File: config.mk
export PLATFORM = asap7
export DESIGN_NAME = segment_reader
export DESIGN_NICKNAME = d
export VERILOG_FILES = /design/src/rtl/segment_reader.sv
export SDC_FILE = /design/constraint.sdc
export NUM_CORES = 1
export LEC_CHECK = 0
export ABC_AREA = 1
export BUFFER_PORTS_ARGS = -buffer_cell BUFx2_ASAP7_75t_R
export CAP_MARGIN = 20
export CORE_ASPECT_RATIO = 1.4
export CORE_MARGIN = 2
export CORE_UTILIZATION = 43
export CORNER = TC
export CTS_CLUSTER_DIAMETER = 8
export DETAILED_ROUTE_END_ITERATION = 10
export PLACE_DENSITY = 0.61
export SYNTH_ARGS = -nofsm -noshare
export SYNTH_HDL_FRONTEND = slang
export SYNTH_SLANG_ARGS = --single-unit
export TNS_END_PERCENT = 50
File: constraint.sdc
# times in ps, capacitances in fF
create_clock -name clock -period 770 [get_ports clock]
set_clock_uncertainty 20 [all_clocks]
set_input_delay 77 -clock clock [delete_from_list [all_inputs] [get_ports clock]]
set_output_delay 77 -clock clock [all_outputs]
set_load 5 [all_outputs]
File: src/rtl/segment_reader.sv
// Seven-segment read-back: samples the multiplexed active-low anode/cathode lines,
// reports each digit once it has been stable, and keeps a packed image of every position.
module segment_reader #(
    parameter int NUM_DIGITS    = 4,
    parameter int STABLE_CYCLES = 4
) (
    input  logic                      clock,
    input  logic                      reset,
    input  logic [NUM_DIGITS-1:0]     an,
    input  logic                      ca,
    input  logic                      cb,
    input  logic                      cc,
    input  logic                      cd,
    input  logic                      ce,
    input  logic                      cf,
    input  logic                      cg,
    output logic                      digit_valid,
    output logic [2:0]                digit_pos,
    output logic [3:0]                digit_value,
    output logic                      digit_error,
    output logic [4*NUM_DIGITS-1:0]   digits_packed,
    output logic                      frame_done
);
    localparam int CW = $clog2(STABLE_CYCLES + 1);

    typedef enum logic [1:0] {IDLE = 2'd0, SETTLE = 2'd1, HELD = 2'd2} state_t;

    logic [NUM_DIGITS-1:0] an_reg, an_prev_reg;
    logic [6:0]            seg_reg, seg_prev_reg;
    state_t                state_reg, state_next;
    logic [CW-1:0]         cnt_reg, cnt_next;
    logic [NUM_DIGITS-1:0] seen_reg, seen_next;
    logic [3:0]            zero_cnt;
    logic                  selected;
    logic [2:0]            sel_pos;
    logic                  same;
    logic                  report;
    logic [3:0]            code;
    logic                  seen_full;

    // Input stage plus a copy of the previous sample for the stability compare.
    always_ff @(posedge clock) begin
        if (reset) begin
            an_reg       <= '1;
            seg_reg      <= '1;
            an_prev_reg  <= '1;
            seg_prev_reg <= '1;
        end else begin
            an_reg       <= an;
            seg_reg      <= {ca, cb, cc, cd, ce, cf, cg};
            an_prev_reg  <= an_reg;
            seg_prev_reg <= seg_reg;
        end
    end

    always_comb begin
        zero_cnt = 4'd0;
        sel_pos  = 3'd0;
        for (int i = 0; i < NUM_DIGITS; i++) begin
            if (!an_reg[i]) begin
                zero_cnt = zero_cnt + 4'd1;
                sel_pos  = 3'(i);
            end
        end
        selected = (zero_cnt == 4'd1);
        same     = (an_reg == an_prev_reg) && (seg_reg == seg_prev_reg);
    end

    always_comb begin
        case (seg_reg)
            7'b0000001: code = 4'h0;
            7'b1001111: code = 4'h1;
            7'b0010010: code = 4'h2;
            7'b0000110: code = 4'h3;
            7'b1001100: code = 4'h4;
            7'b0100100: code = 4'h5;
            7'b0100000: code = 4'h6;
            7'b0001111: code = 4'h7;
            7'b0000000: code = 4'h8;
            7'b0000100: code = 4'h9;
            7'b1111111: code = 4'hA;
            default:    code = 4'hF;
        endcase
    end

    always_comb begin
        seen_next = seen_reg;
        for (int i = 0; i < NUM_DIGITS; i++) begin
            if (sel_pos == 3'(i)) seen_next[i] = 1'b1;
        end
        seen_full = &seen_next;
    end

    always_comb begin
        state_next = state_reg;
        cnt_next   = cnt_reg;
        report     = 1'b0;
        case (state_reg)
            IDLE: begin
                if (selected) begin
                    state_next = SETTLE;
                    cnt_next   = CW'(1);
                end
            end
            SETTLE: begin
                if (!selected) begin
                    state_next = IDLE;
                    cnt_next   = '0;
                end else if (!same) begin
                    cnt_next = CW'(1);
                end else if (cnt_reg >= CW'(STABLE_CYCLES - 1)) begin
                    cnt_next   = CW'(STABLE_CYCLES);
                    state_next = HELD;
                    report     = 1'b1;
                end else begin
                    cnt_next = cnt_reg + CW'(1);
                end
            end
            HELD: begin
                if (!selected) begin
                    state_next = IDLE;
                    cnt_next   = '0;
                end else if (!same) begin
                    state_next = SETTLE;
                    cnt_next   = CW'(1);
                end
            end
            default: begin
                state_next = IDLE;
                cnt_next   = '0;
            end
        endcase
    end

    always_ff @(posedge clock) begin
        if (reset) begin
            state_reg <= IDLE;
            cnt_reg   <= '0;
        end else begin
            state_reg <= state_next;
            cnt_reg   <= cnt_next;
        end
    end

    // The completing report's own bit is dropped so each frame starts empty.
    always_ff @(posedge clock) begin
        if (reset) begin
            digit_valid <= 1'b0;
            digit_error <= 1'b0;
            frame_done  <= 1'b0;
            digit_pos   <= 3'd0;
            digit_value <= 4'd0;
            seen_reg    <= '0;
        end else begin
            digit_valid <= report;
            digit_error <= report && (code == 4'hF);
            frame_done  <= report && seen_full;
            if (report) begin
                digit_pos   <= sel_pos;
                digit_value <= code;
                seen_reg    <= seen_full ? '0 : seen_next;
            end
        end
    end

    generate
        for (genvar gi = 0; gi < NUM_DIGITS; gi++) begin : g_pos
            logic [3:0] entry_reg;
            always_ff @(posedge clock) begin
                if (reset) begin
                    entry_reg <= 4'hA;
                end else if (report && (sel_pos == 3'(gi))) begin
                    entry_reg <= code;
                end
            end
            assign digits_packed[4*gi +: 4] = entry_reg;
        end
    endgenerate

endmodule

# Word level (Yosys, flattened, before mapping)
# Cells that the tools add are included.
[word_totals] in_bits=13 register_bits=57
[op_classes] reduce_logical=13 n_lt_le_gt_ge=1 muxes=31 n_eq_ne=23 addsub=4
[ops] operator="$pmux W4 S11" n=1
[ops] operator="$mux W3" n=8
[ops] operator="$eq A7 B7 Y1 const B" n=3
[ops] operator="$mux W4" n=4
[ops] operator="$eq A7 B3 Y1 const B" n=2
[ops] operator="$eq A7 B6 Y1 const B" n=2
[ops] operator="$add A4 B1 Y4 const B" n=3
[ops] operator="$mux W2" n=6
[ops] operator="$mux W1" n=10
[ops] operator="$ne A3 B3 Y1 const B" n=3
[ops] operator="$pmux W3 S3" n=1
[ops] operator="$reduce_and A4 Y1" n=2
[ops] operator="$eq A7 B1 Y1 const B" n=1
[ops] operator="$eq A7 B4 Y1 const B" n=1
[ops] operator="$eq A7 B5 Y1 const B" n=1
[ops] operator="$eq A7 B7 Y1" n=1
[ops] operator="$logic_and A1 B1 Y1" n=7
[ops] operator="$logic_not A7 Y1" n=1
[ops] operator="$eq A3 B2 Y1 const B" n=2
[ops] operator="$pmux W2 S3" n=1
[ops] operator="$eq A4 B1 Y1 const B" n=1
[ops] operator="$eq A4 B4 Y1" n=1
[ops] operator="$eq A4 B4 Y1 const B" n=1
[ops] operator="$add A3 B1 Y3 const B" n=1
[ops] operator="8 further kinds" n=8

# Depth between registers and ports, before layout
# Gate-level depths: netlist of run 1.
[logic_depth] word_depth=11 depth_mapped=11

# Least setup slack after synthesis of run 1
# Ideal clock, no wire load.
[synth_timing] kind="reg-to-reg" startpoint="register an_reg[0]" endpoint="register g_pos[0].entry_reg[3]" path_buffers=1 path_slack_ps=453.7 arrival_time_ps=276.1 path_stages_with_launch=10 synth_period_minus_slack_ps=316.3 cell_sequence="DFFHQNx1 XOR2x1 NOR2x1 NAND2x1 NOR2x2 NAND3x2 NOR2x2 BUFx12f AO21x2 NAND2x2"
[synth_via] elab_chain_cells=11 word_cells_on_any_way=14
[synth_lines] element="start, declared" line_no="28" rtl="logic [NUM_DIGITS-1:0] an_reg, an_prev_reg;"
[synth_lines] element="start signal, assigned" line_no="49" rtl="an_reg <= an;"
[synth_lines] element="$mux W1" line_no="60" rtl="if (!an_reg[i]) begin"
[synth_lines] element="$add A4 B1 Y4" line_no="61" rtl="zero_cnt = zero_cnt + 4'd1;"
[synth_lines] element="$mux W4" line_no="60"
[synth_lines] element="$add A4 B1 Y4" line_no="61"
[synth_lines] element="$mux W4" line_no="60"
[synth_lines] element="$add A4 B1 Y4" line_no="61"
[synth_lines] element="$mux W4" line_no="60"
[synth_lines] element="$eq A4 B1 Y1" line_no="65" rtl="selected = (zero_cnt == 4'd1);"
[synth_lines] element="$mux W1 *" line_no="106" rtl="if (!selected) begin"
[synth_lines] element="$mux W1 *" line_no="98" rtl="case (state_reg)"
[synth_lines] element="$logic_and A1 B1 Y1 *" line_no="172" rtl="end else if (report && (sel_pos == 3'(gi))) begin"
[synth_lines] element="end signal, assigned" line_no="173" rtl="entry_reg <= code;"
[synth_lines] element="end, declared" line_no="168" rtl="logic [3:0] entry_reg;"
# Mark *: on every way between the ends. The rest lies on a longest branch, timed or not.
# A chain may end at the register's enable or synchronous reset.

# Worst setup path after layout of run 1
[layout_timing] startpoint="register an_reg[3]" endpoint="register digit_value[1]"
[layout_via] elab_chain_cells=5 word_cells_on_any_way=7
[layout_lines] element="$eq A4 B4 Y1" line_no="66" rtl="same = (an_reg == an_prev_reg) && (seg_reg == seg_prev_reg);"
[layout_lines] element="$logic_and A1 B1 Y1" line_no="66"
[layout_lines] element="$mux W1" line_no="109" rtl="end else if (!same) begin"
[layout_lines] element="$mux W1 *" line_no="106"
[layout_lines] element="$mux W1 *" line_no="98"
[layout_lines] element="end signal, assigned" line_no="160" rtl="digit_value <= code;"
[layout_lines] element="end, declared" line_no="19" rtl="output logic [3:0] digit_value,"
# Marked as above.

==> results of run 1 <==
==> placed cells by master, fill, tap and decap left out, drive strengths merged <==
cell	count
AO32	1
TIELO	1
DFFHQN	56
OAI21	15
OR4	2
AO21	15
AND2	8
AND3	7
OR2	11
NOR3	5
BUF	46
NOR2	33
OA22	1
INV	57
AOI211	1
AND4	2
XNOR2	9
XOR2	8
NAND2	66
NAND3	5
AOI21	24
OAI22	2
OA21	5
==> worst register-to-register path: stages (launching register included) <==
cell      delay (ps)
DFFHQNx1          91
NOR2x1            48
OA22x2            45
AND2x4            24
NAND3x1           95
NOR2x1            45
NOR2x1            17
==> worst max-delay path by stage <==
stage | startpoint | endpoint | slack [ps]
global placement | an_reg[3] | digit_value[2] | 378
detailed placement | an_reg[3] | digit_value[1] | 370
finish | an_reg[3] | digit_value[1] | 373
global route | an_reg[3] | digit_value[1] | 351
floorplan | an_reg[0] | g_pos[0].entry_reg[3] | 454
CTS | an_reg[3] | digit_value[1] | 368
==> area by class of cell <==
| class | count | area (um2) | area share, % |
|---|---|---|---|
| clock buffer | 8 | 0.773 | 1.59 |
| inverter | 57 | 2.54 | 5.23 |
| multi-input combinational | 220 | 23.6 | 48.5 |
| sequential | 56 | 16.3 | 33.6 |
| tap | 86 | 2.51 | 5.17 |
| tie | 1 | 0.0437 | 0.0901 |
| timing repair buffer | 38 | 2.78 | 5.74 |
==> cell families after synthesis <==
kind of cell,share of synthesized area [%]
xor+xnor,6.37
compound gates,16.0
simple gates,30.7
flops,36.8
buf+inv,10.1
other cells,0.0985
==> report_power, final <==
part	switching [mW]	internal (mW)
Clock	0.0262	0.0168
Sequential	0.00315	0.0871
Combinational	0.0139	0.0100
==> routing by layer <==
layer | global-route usage (%) | wire [um] | part of all wire [%]
M5 | 1.59 | 29 | 3.8
M2 | 9.45 | 282 | 37
M3 | 9.95 | 400 | 52
M7 | 0 | 0 | 0
M6 | 0 | 0 | 0
M4 | 1.95 | 55 | 7.2
==> summary.md, run 1 <==
### Outcome
• run status: complete, no violations

### Clock network
• CTS H-tree depth: 2
• TritonCTS sink count: 56
• buffer type at the clock tree root: BUFx4
• TritonCTS clock tree: done
• cts repair resizes: 0
• post-CTS clock slew at the launch and capture registers of the worst setup and hold paths: 29 ps
• count of buffers added by post-CTS timing repair for setup: 0
• TritonCTS buffer count: 5
• Longest Clk Path Bufs: 2
• hold buffers post-CTS: 0
• clock insertion delay at the later pin of the skew report: 59 ps

### Layout
• cell area after layout: 48.5 um2
• fraction of layout instances using a drive strength above 1: 23.9%
• Layout Utilization: 49.0%
• fill cell instance count of the final layout: 541
• final-stage net count: 392
• number of antenna repair diodes: 0
• P&R area growth vs syn: 9.29%
• number of flip-flops in the largest register: 16
• post-route non-filler standard cell count: 466

### Floorplan
• die area: 202 um2
• number of rows in the core area: 43
• Initial Utilization: 44.8%
• # IOs: 39
• standard cell core area: 99.1 um2
• height of the chip: 16.0 um
• Die Span X: 12.6 um

### Route
• Via Count: 2639
• routed wire length: 767 um
• post-DR wirelength/cell: 1.65 um
• Via-to-Cell Ratio: 5.66
• number of nets still failing antenna checks after routing: 0
• iteration count of the initial detailed-routing pass: 4
• number of design rule violations left after detail routing: 0
• number of DRC markers in iteration 0: 36

### Global route
• final global-route overflow total: 0
• via count of the first global-routing pass: 2537
• maximum number of pins on one net before global-route repair: 40
• Total Routing Usage GR: 4.73%
• first-pass GRT wire length: 1.25 mm

### Setup path
• Arr. time, crit path: 424 ps
• internal reg-to-reg setup slack: 373 ps
• most frequent cell on the critical path: NOR2x1
• count of buffer and inverter cells on the critical path: 0
• Worst Path Class, Setup: reg -> reg
• Reg-to-Reg End: digit_value[1]
• cell-by-cell trace of the critical path: NOR2x1 -> OA22x2 -> AND2x4 -> NAND3x1 -> NOR2x1 -> NOR2x1
• count of cells along the worst register-to-register path: 6
• maximum cell stage delay along the critical path: 95 ps
• critical path depth: 6
• master of the slowest instance on the critical path: NAND3x1
• Worst setup SP type: flip-flop
• FF-to-FF Start: an_reg[3]
• cell family contributing the most delay on the critical path: simple AND/OR/NAND/NOR gates
• worst endpoint required time: 797 ps
• crit end category: flip-flop
• maximum fanout encountered on the critical timing path: 20

### Synthesis
• top-count cell post-synth: NAND2x1
• post-synthesis sequential element count: 56
• Post-synth top flop: DFFHQNx1
• cell area after technology mapping: 44.4 um2
• number of warnings reported in the yosys synthesis log: 1
• synthesized area divided by synthesized cell count: 0.126 um2
• fraction of post-synthesis cell area in the top cell type by area: 36.8%
• cell taking the most area after synthesis: DFFHQNx1
• leading post-synthesis cells by cell area: DFFHQNx1, NAND2x1, AOI21x1
• most instantiated cells after synthesis: NAND2x1, DFFHQNx1, INVx1
• post-synthesis net count: 365
• share of the yosys chip area belonging to registers: 36.8%
• Cells after Synth: 352
• fraction of registers with async set or reset after synthesis: 0%
• Distinct cells, synth: 36

### Placed design
• Placed Cells: 458
• post-placement cell area: 47.8 um2
• pre-CTS setup slack: 370 ps
• HPWL Detailed: 600 um
• weighted congestion at the end of routability-driven global placement: 0.532
• number of buffer cells added on primary ports: 37

### Power
• PD cells: 3240 nW/um2
• Power Total: 0.157 mW
• Leak Pwr: 40.3 nW
• Worst VDD drop: 1.02 mV

### Timing
• minimum period implied by the final worst setup slack: 397 ps
• final setup fails: 0
• Slew headroom: 34.5%
• highest attainable clock frequency: 2520 MHz
• slew at the pin closest to its max-slew limit: 210 ps
• number of hold-slack violations in the final timing report: 0
• Fin Setup TNS: 0 ps
• Max Slew Vio Count: 0
• final clock period utilization by the worst path: 51.5%
• setup repair after global routing missed its margin: no
• setup slack after layout: 373 ps
• tightest hold margin: 16.2 ps

### Worst hold path
• source of the worst hold timing path: an[1]
• destination of the worst hold path: an_reg[1]
• Hold WC Path Type: in -> reg
• worst hold stages: 2

### Job
• total of max-cap violations: 0

Note: power is estimated with default switching activity, not from simulation.
==> run 2, diff against run 1 <==
--- a/config.mk
+++ b/config.mk
@@ -5,7 +5,7 @@
 export SDC_FILE = /design/constraint.sdc
 export NUM_CORES = 1
 export LEC_CHECK = 0
-export ABC_AREA = 1
+export ABC_AREA = 0
 export BUFFER_PORTS_ARGS = -buffer_cell BUFx2_ASAP7_75t_R
 export CAP_MARGIN = 20
 export CORE_ASPECT_RATIO = 1.4
@@ -14,7 +14,7 @@
 export CORNER = TC
 export CTS_CLUSTER_DIAMETER = 8
 export DETAILED_ROUTE_END_ITERATION = 10
-export PLACE_DENSITY = 0.61
+export PLACE_DENSITY = 0.62
 export SYNTH_ARGS = -nofsm -noshare
 export SYNTH_HDL_FRONTEND = slang
 export SYNTH_SLANG_ARGS = --single-unit
==> constraint.sdc (replaced) <==
# times in ps, capacitances in fF
create_clock -name clock -period 370 [get_ports clock]
set_clock_uncertainty 20 [all_clocks]
set_input_delay 37 -clock clock [delete_from_list [all_inputs] [get_ports clock]]
set_output_delay 37 -clock clock [all_outputs]
set_load 5 [all_outputs]
==> summary.md, run 2 <==
### Outcome
• run status: complete, no violations

### Timing
• number of hold-slack violations in the final timing report: 0, unchanged
• slew at the pin closest to its max-slew limit: 80.2 ps, -129 ps
• highest attainable clock frequency: 2770 MHz, +9.9%
• final clock period utilization by the worst path: 97.6%, +46 points
• setup repair after global routing missed its margin: no
• Max Slew Vio Count: 0, unchanged
• final setup fails: 0, unchanged
• Slew headroom: 74.9%, +40 points
• Fin Setup TNS: 0 ps, unchanged
• minimum period implied by the final worst setup slack: 361 ps, -35.7 ps

### Setup path
• cell-by-cell trace of the critical path: XOR2x1 -> OR4x1 -> OR3x1 -> BUFx3 -> OR3x1 -> OR3x1 -> OA211x2
• maximum cell stage delay along the critical path: 80 ps, -15 ps
• count of cells along the worst register-to-register path: 7, +1
• Critical path destination: digit_value[1]
• maximum fanout encountered on the critical timing path: 7, -65%
• start point of the critical path: an_reg[1]
• FF-to-FF Start: an_reg[1]
• Worst Path Class, Setup: reg -> reg
• Worst setup SP type: flip-flop
• Reg-to-Reg End: digit_value[1]
• worst endpoint required time: 408 ps, -389 ps
• crit end category: flip-flop
• internal reg-to-reg setup slack: 9 ps, -364 ps
• Arr. time, crit path: 399 ps, -25 ps
• most frequent cell on the critical path: OR3x1
• master of the slowest instance on the critical path: DFFHQNx2

### Synthesis
• synthesized area divided by synthesized cell count: 0.129 um2, +2.0%
• number of warnings reported in the yosys synthesis log: 1, unchanged
• area fraction in compound gates after synthesis: 14.0%, -2.0 points
• fraction of registers with async set or reset after synthesis: 0%, unchanged
• post-synthesis share of cell area spent on full adders, half adders and majority gates: 0%, unchanged
• most instantiated cells after synthesis: DFFHQNx1, INVx1, NAND2x1
• XOR/XNOR share of the synthesized area: 5.85%, -0.52 points
• post-synthesis net count: 321, -12%
• cell taking the most area after synthesis: DFFHQNx1
• post-synthesis sequential element count: 56, unchanged
• Post-synth top flop: DFFHQNx1
• share of the yosys chip area belonging to registers: 41.2%, +4.4 points
• cell area after technology mapping: 39.6 um2, -11%
• combinational family with the most area after synthesis: simple AND/OR/NAND/NOR gates
• Cells after Synth: 308, -13%
• Simple-Gate Fraction of Synth Area: 27.9%, -2.8 points
• fraction of post-synthesis cell area in the top cell type by area: 41.2%, +4.4 points
• top-count cell post-synth: DFFHQNx1
• leading post-synthesis cells by cell area: DFFHQNx1, NAND2x1, INVx1
• Distinct cells, synth: 30, -17%

### Global route
• first-pass GRT wire length: 1.14 mm, -9.4%
• Total Routing Usage GR: 4.64%, -0.090 points
• via count of the first global-routing pass: 2494, -1.7%
• maximum number of pins on one net before global-route repair: 26, -35%
• final global-route overflow total: 0, unchanged

### Route
• iteration count of the initial detailed-routing pass: 3, -1
• routed length on M2: 253 um, -10%
• routed wire length: 697 um, -9.1%
• M4 routed WL: 46 um, -16%
• post-DR wirelength/cell: 1.54 um, -6.7%
• Via-to-Cell Ratio: 5.83, +2.9%
• Via Count: 2646, +0.27%
• number of DRC markers in iteration 0: 78, +120%
• M3 wire length: 378 um, -5.5%
• number of nets still failing antenna checks after routing: 0, unchanged
• number of design rule violations left after detail routing: 0, unchanged

### Job
• total of max-cap violations: 0, unchanged

### Placed design
• post-placement cell area: 44.3 um2, -7.3%
• number of buffer cells added on primary ports: 37, unchanged
• weighted congestion at the end of routability-driven global placement: 0.548, +3.2%
• HPWL Detailed: 533 um, -11%

### Floorplan
• die area: 186 um2, -7.8%
• Initial Utilization: 44.5%, -0.34 points
• height of the chip: 15.4 um, -4.2%
• Die Span X: 12.1 um, -3.8%
• # IOs: 39, unchanged
• standard cell core area: 89.1 um2, -10%
• number of rows in the core area: 41, -4.7%

### Clock network
• clock insertion delay at the later pin of the skew report: 59 ps, about the same
• Longest Clk Path Bufs: 2, unchanged
• TritonCTS clock tree: done
• count of buffers added by post-CTS timing repair for setup: 0, unchanged
• TritonCTS sink count: 56, unchanged
• post-CTS clock slew at the launch and capture registers of the worst setup and hold paths: 29 ps, about the same
• TritonCTS buffer count: 5, unchanged
• CTS H-tree depth: 2, unchanged
• buffer type at the clock tree root: BUFx4

### Layout
• final-stage net count: 385, -1.8%
• cell area after layout: 47.0 um2, -3.1%
• area of the multi-input gates: 18.9 um2, -20%
• number of antenna repair diodes: 0, unchanged
• fraction of layout instances using a drive strength above 1: 39.8%, +16 points
• number of flip-flops in the largest register: 16, unchanged
• P&R area growth vs syn: 18.7%
• FF/Latch Area: 16.3 um2, about the same
• most common library cell in the layout ignoring fill and taps: BUFx2
• fill cell instance count of the final layout: 490, -9.4%
• highest-count cells in the layout ignoring fill and taps: BUFx2, DFFHQNx1, INVx1

### Power
• PD cells: 7350 nW/um2, +130%
• Leak Pwr: 43.1 nW, +7.1%
• Worst VDD drop: 2.72 mV, +170%

### Worst hold path
• Hold WC Path Type: in -> reg

## run 2: how the worst min path moves through the flow
stage	startpoint	to	slack (ps)	depth (start not counted)
global placement	seen_reg[3]	seen_reg[3]	34	1
detailed placement	seen_reg[3]	seen_reg[3]	34	1
CTS	cb	seg_reg[5]	8	4
finish	reset	digit_pos[0]	8	3
floorplan	an[0]	an_reg[0]	27	1
global route	cc	seg_reg[4]	6	4
## run 2: per-stage QoR
stage / cells / setup WS (ps) / hold WS, ps / util [%] / power [mW]
6_report: 454 / 8.88 / 7.65 / 52.8 / 0.346
5_1_grt: 454 / 3.69 / 6.41 / 52.8 / 0.355
4_1_cts: 454 / 8.03 / 8.09 / 52.8 / 0.348
3_5_place_dp: 425 / 9.88 / 33.9 / 49.7 / 0.231
3_3_place_gp: 425 / 13.4 / 33.6 / 49.7 / 0.231
2_1_floorplan: 308 / 26.1 / 27.1 / - / 0.226
## run 2: cell type report
class | instances | area share [%]
Multi-Input combinational cell | 183 | 40.2
Sequential cell | 56 | 34.7
Timing Repair Buffer | 81 | 13.4
Tap cell | 82 | 5.08
Inverter | 44 | 4.09
Clock buffer | 7 | 2.45
Tie cell | 1 | 0.0930
## run 2: kinds of logic after synthesis
family          count (synthesis)
buf+inv                        68
simple gates                  119
xor+xnor                       14
other cells                     1
flops                          56
compound gates                 50
## run 2: per-layer routing
metal / GRT usage (%) / part of all wire, % / up-vias
M5: 1.37 / 2.6 / 0
M3: 10.7 / 54 / 95
M2: 8.69 / 36 / 1409
M6: 0 / 0 / 0
M4: 1.65 / 6.6 / 23
M7: 0 / 0 / -
M1: - / - / 1119
## run 2: timing repair
item | CTS | global route
endpoints found under the setup margin | 0 | 1
hold endpoints to repair | 11 | 0
hold buffers | 22 | 0
gates resized for setup | 0 | 1
## run 2: worst max-delay path, delay by kind of cell (launching register included)
family | cells | cell delay [ps]
buffers and inverters | 1 | 26
flip-flops | 1 | 80
AND/OR/NAND/NOR | 4 | 164
XOR/XNOR | 1 | 33
AO/OA/AOI/OAI | 1 | 35
## run 2: power by group
group          internal, mW  leakage, nW  total (mW)  switching, mW
clock                0.0629         1.62       0.118         0.0555
combinational        0.0220         29.2      0.0435         0.0214
sequential            0.181         12.3       0.184        0.00320
==> run 3, diff against run 2 <==
--- a/config.mk
+++ b/config.mk
@@ -9,7 +9,6 @@
 export BUFFER_PORTS_ARGS = -buffer_cell BUFx2_ASAP7_75t_R
 export CAP_MARGIN = 20
 export CORE_ASPECT_RATIO = 1.4
-export CORE_MARGIN = 2
 export CORE_UTILIZATION = 43
 export CORNER = TC
 export CTS_CLUSTER_DIAMETER = 8
==> summary.md, run 3 (synthesized netlist as in run 2, its figures left out) <==
### Layout
• number of antenna repair diodes: 0, unchanged
• most common library cell in the layout ignoring fill and taps: BUFx2
• final-stage net count: 383, -0.52%
• fraction of layout instances using a drive strength above 1: 39.2%, -0.60 points
• cell area after layout: 46.4 um2, -1.5%
• P&R area growth vs syn: 17.0%
• post-route non-filler standard cell count: 452, -0.44%
• number of flip-flops in the largest register: 16, unchanged
• fill cell instance count of the final layout: 497, +1.4%
• highest-count cells in the layout ignoring fill and taps: BUFx2, DFFHQNx1, INVx1

### Clock network
• cts repair resizes: 0, unchanged
• CTS H-tree depth: 2, unchanged
• count of buffers added by post-CTS timing repair for setup: 0, unchanged
• post-CTS clock slew at the launch and capture registers of the worst setup and hold paths: 29 ps, about the same
• Longest Clk Path Bufs: 2, unchanged
• TritonCTS sink count: 56, unchanged
• buffer type at the clock tree root: BUFx4
• hold buffers post-CTS: 22, unchanged
• TritonCTS buffer count: 5, unchanged
• clock insertion delay at the later pin of the skew report: 59 ps, about the same
• TritonCTS clock tree: done

### Timing
• final clock period utilization by the worst path: 96.3%, -1.3 points
• Fin Setup TNS: 0 ps, unchanged
• highest attainable clock frequency: 2810 MHz, +1.4%
• number of hold-slack violations in the final timing report: 0, unchanged
• final setup fails: 0, unchanged
• setup repair after global routing missed its margin: no
• Slew headroom: 58.5%, -16 points
• tightest hold margin: 5.20 ps, -2.45 ps
• minimum period implied by the final worst setup slack: 356 ps, -4.84 ps
• slew at the pin closest to its max-slew limit: 133 ps, +52.6 ps
• Max Slew Vio Count: 0, unchanged

### Route
• Via Count: 2579, -2.5%
• number of DRC markers in iteration 0: 38, -51%
• routed wire length: 642 um, -7.9%
• number of nets still failing antenna checks after routing: 0, unchanged
• number of design rule violations left after detail routing: 0, unchanged
• iteration count of the initial detailed-routing pass: 4, +1
• post-DR wirelength/cell: 1.42 um, -7.5%
• Via-to-Cell Ratio: 5.71, -2.1%

### Power
• Worst VDD drop: 1.92 mV, -29%
• Leak Pwr: 41.9 nW, -2.8%
• PD cells: 6660 nW/um2, -9.4%

### Placed design
• post-placement cell area: 44.1 um2, -0.40%
• Placed Cells: 423, -0.47%
• number of buffer cells added on primary ports: 37, unchanged
• weighted congestion at the end of routability-driven global placement: 0.530, -3.4%
• HPWL Detailed: 489 um, -8.3%

### Floorplan
• Die Span X: 10.1 um, -17%
• die area: 135 um2, -27%
• standard cell core area: 89.1 um2, unchanged
• # IOs: 39, unchanged
• Initial Utilization: 44.5%, unchanged
• number of rows in the core area: 41, unchanged
• height of the chip: 13.4 um, -13%

### Global route
• via count of the first global-routing pass: 2501, +0.28%
• Total Routing Usage GR: 6.12%, +1.5 points
• final global-route overflow total: 0, unchanged
• maximum number of pins on one net before global-route repair: 25, -3.8%
• first-pass GRT wire length: 1.07 mm, -6.0%

### Setup path
• Reg-to-Reg End: digit_value[1]
• Worst setup SP type: flip-flop
• FF-to-FF Start: an_reg[2]
• worst endpoint required time: 406 ps, -2 ps
• count of cells along the worst register-to-register path: 7, unchanged
• Critical path destination: digit_value[1]
• maximum fanout encountered on the critical timing path: 7, unchanged
• Worst Path Class, Setup: reg -> reg
• crit end category: flip-flop
• start point of the critical path: an_reg[2]
• Arr. time, crit path: 392 ps, -7 ps
• internal reg-to-reg setup slack: 14 ps, +5 ps

### Job
• total of max-cap violations: 0, unchanged

### Worst hold path
• Hold WC Path Type: in -> reg

### Outcome
• run status: complete, no violations

[run 3: cell count changes in the layout (fill, tap and decap cells not counted)]
cell | before | now
BUFx10 | 1 | 0
BUFx24 | 1 | 0
INVx3 | 0 | 2
DFFHQNx2 | 1 | 0
BUFx3 | 21 | 19
DFFHQNx1 | 55 | 56
[run 3: report_power, final]
part	switching, mW	internal, mW
Clock	0.0547	0.0271
Sequential	0.00297	0.181
Combinational	0.0215	0.0218
Total	0.0791	0.230
[run 3: area by class of cell]
| type | count | area (um2) | share of cell area, % |
|---|---|---|---|
| multi-input cells | 183 | 18.9 | 40.8 |
| flip-flops and latches | 56 | 16.3 | 35.2 |
| repair buffers | 79 | 6.11 | 13.2 |
| well taps | 82 | 2.39 | 5.16 |
| inverters | 44 | 1.92 | 4.15 |
| clock buffers | 5 | 0.510 | 1.10 |
| clock inverters | 2 | 0.146 | 0.314 |
| tie cells | 1 | 0.0437 | 0.0943 |
[run 3: metrics by stage]
step / utilization [%] / setup slack [ps] / power (mW)
2_1_floorplan: - / 26.1 / 0.226
3_3_place_gp: 49.5 / 22.4 / 0.231
3_5_place_dp: 49.5 / 17.9 / 0.231
4_1_cts: 52.1 / 14.7 / 0.312
5_1_grt: 52.1 / 6.04 / 0.319
6_report: 52.1 / 13.7 / 0.309
[run 3: worst max-delay path, cell delays in order (launching register included)]
cell and delay [ps]:
DFFHQNx1 71, XOR2x1 33, OR4x1 37, OR3x1 43, BUFx3 28, OR3x1 50, OR3x1 36, OA211x2 35
[run 3: worst min-delay path by stage]
stage | cells after the start | slack [ps] | to | from
2_1_floorplan | 1 | 27 | an_reg[0] | an[0]
3_3_place_gp | 1 | 33 | seen_reg[3] | seen_reg[3]
3_5_place_dp | 1 | 33 | seen_reg[3] | seen_reg[3]
4_1_cts | 2 | 5 | digit_pos[0] | reset
5_1_grt | 4 | 6 | seg_reg[1] | cf
6_report | 2 | 5 | digit_pos[0] | reset
[run 3: layer usage]
layer  up-vias  global-route usage [%]  wire, um
M7           -                       0         0
M6           0                       0         0
M5           0                    2.43        25
M4          24                    2.09        48
M3         110                    13.1       330
M2        1330                    12.1       237
M1        1115                       -         -
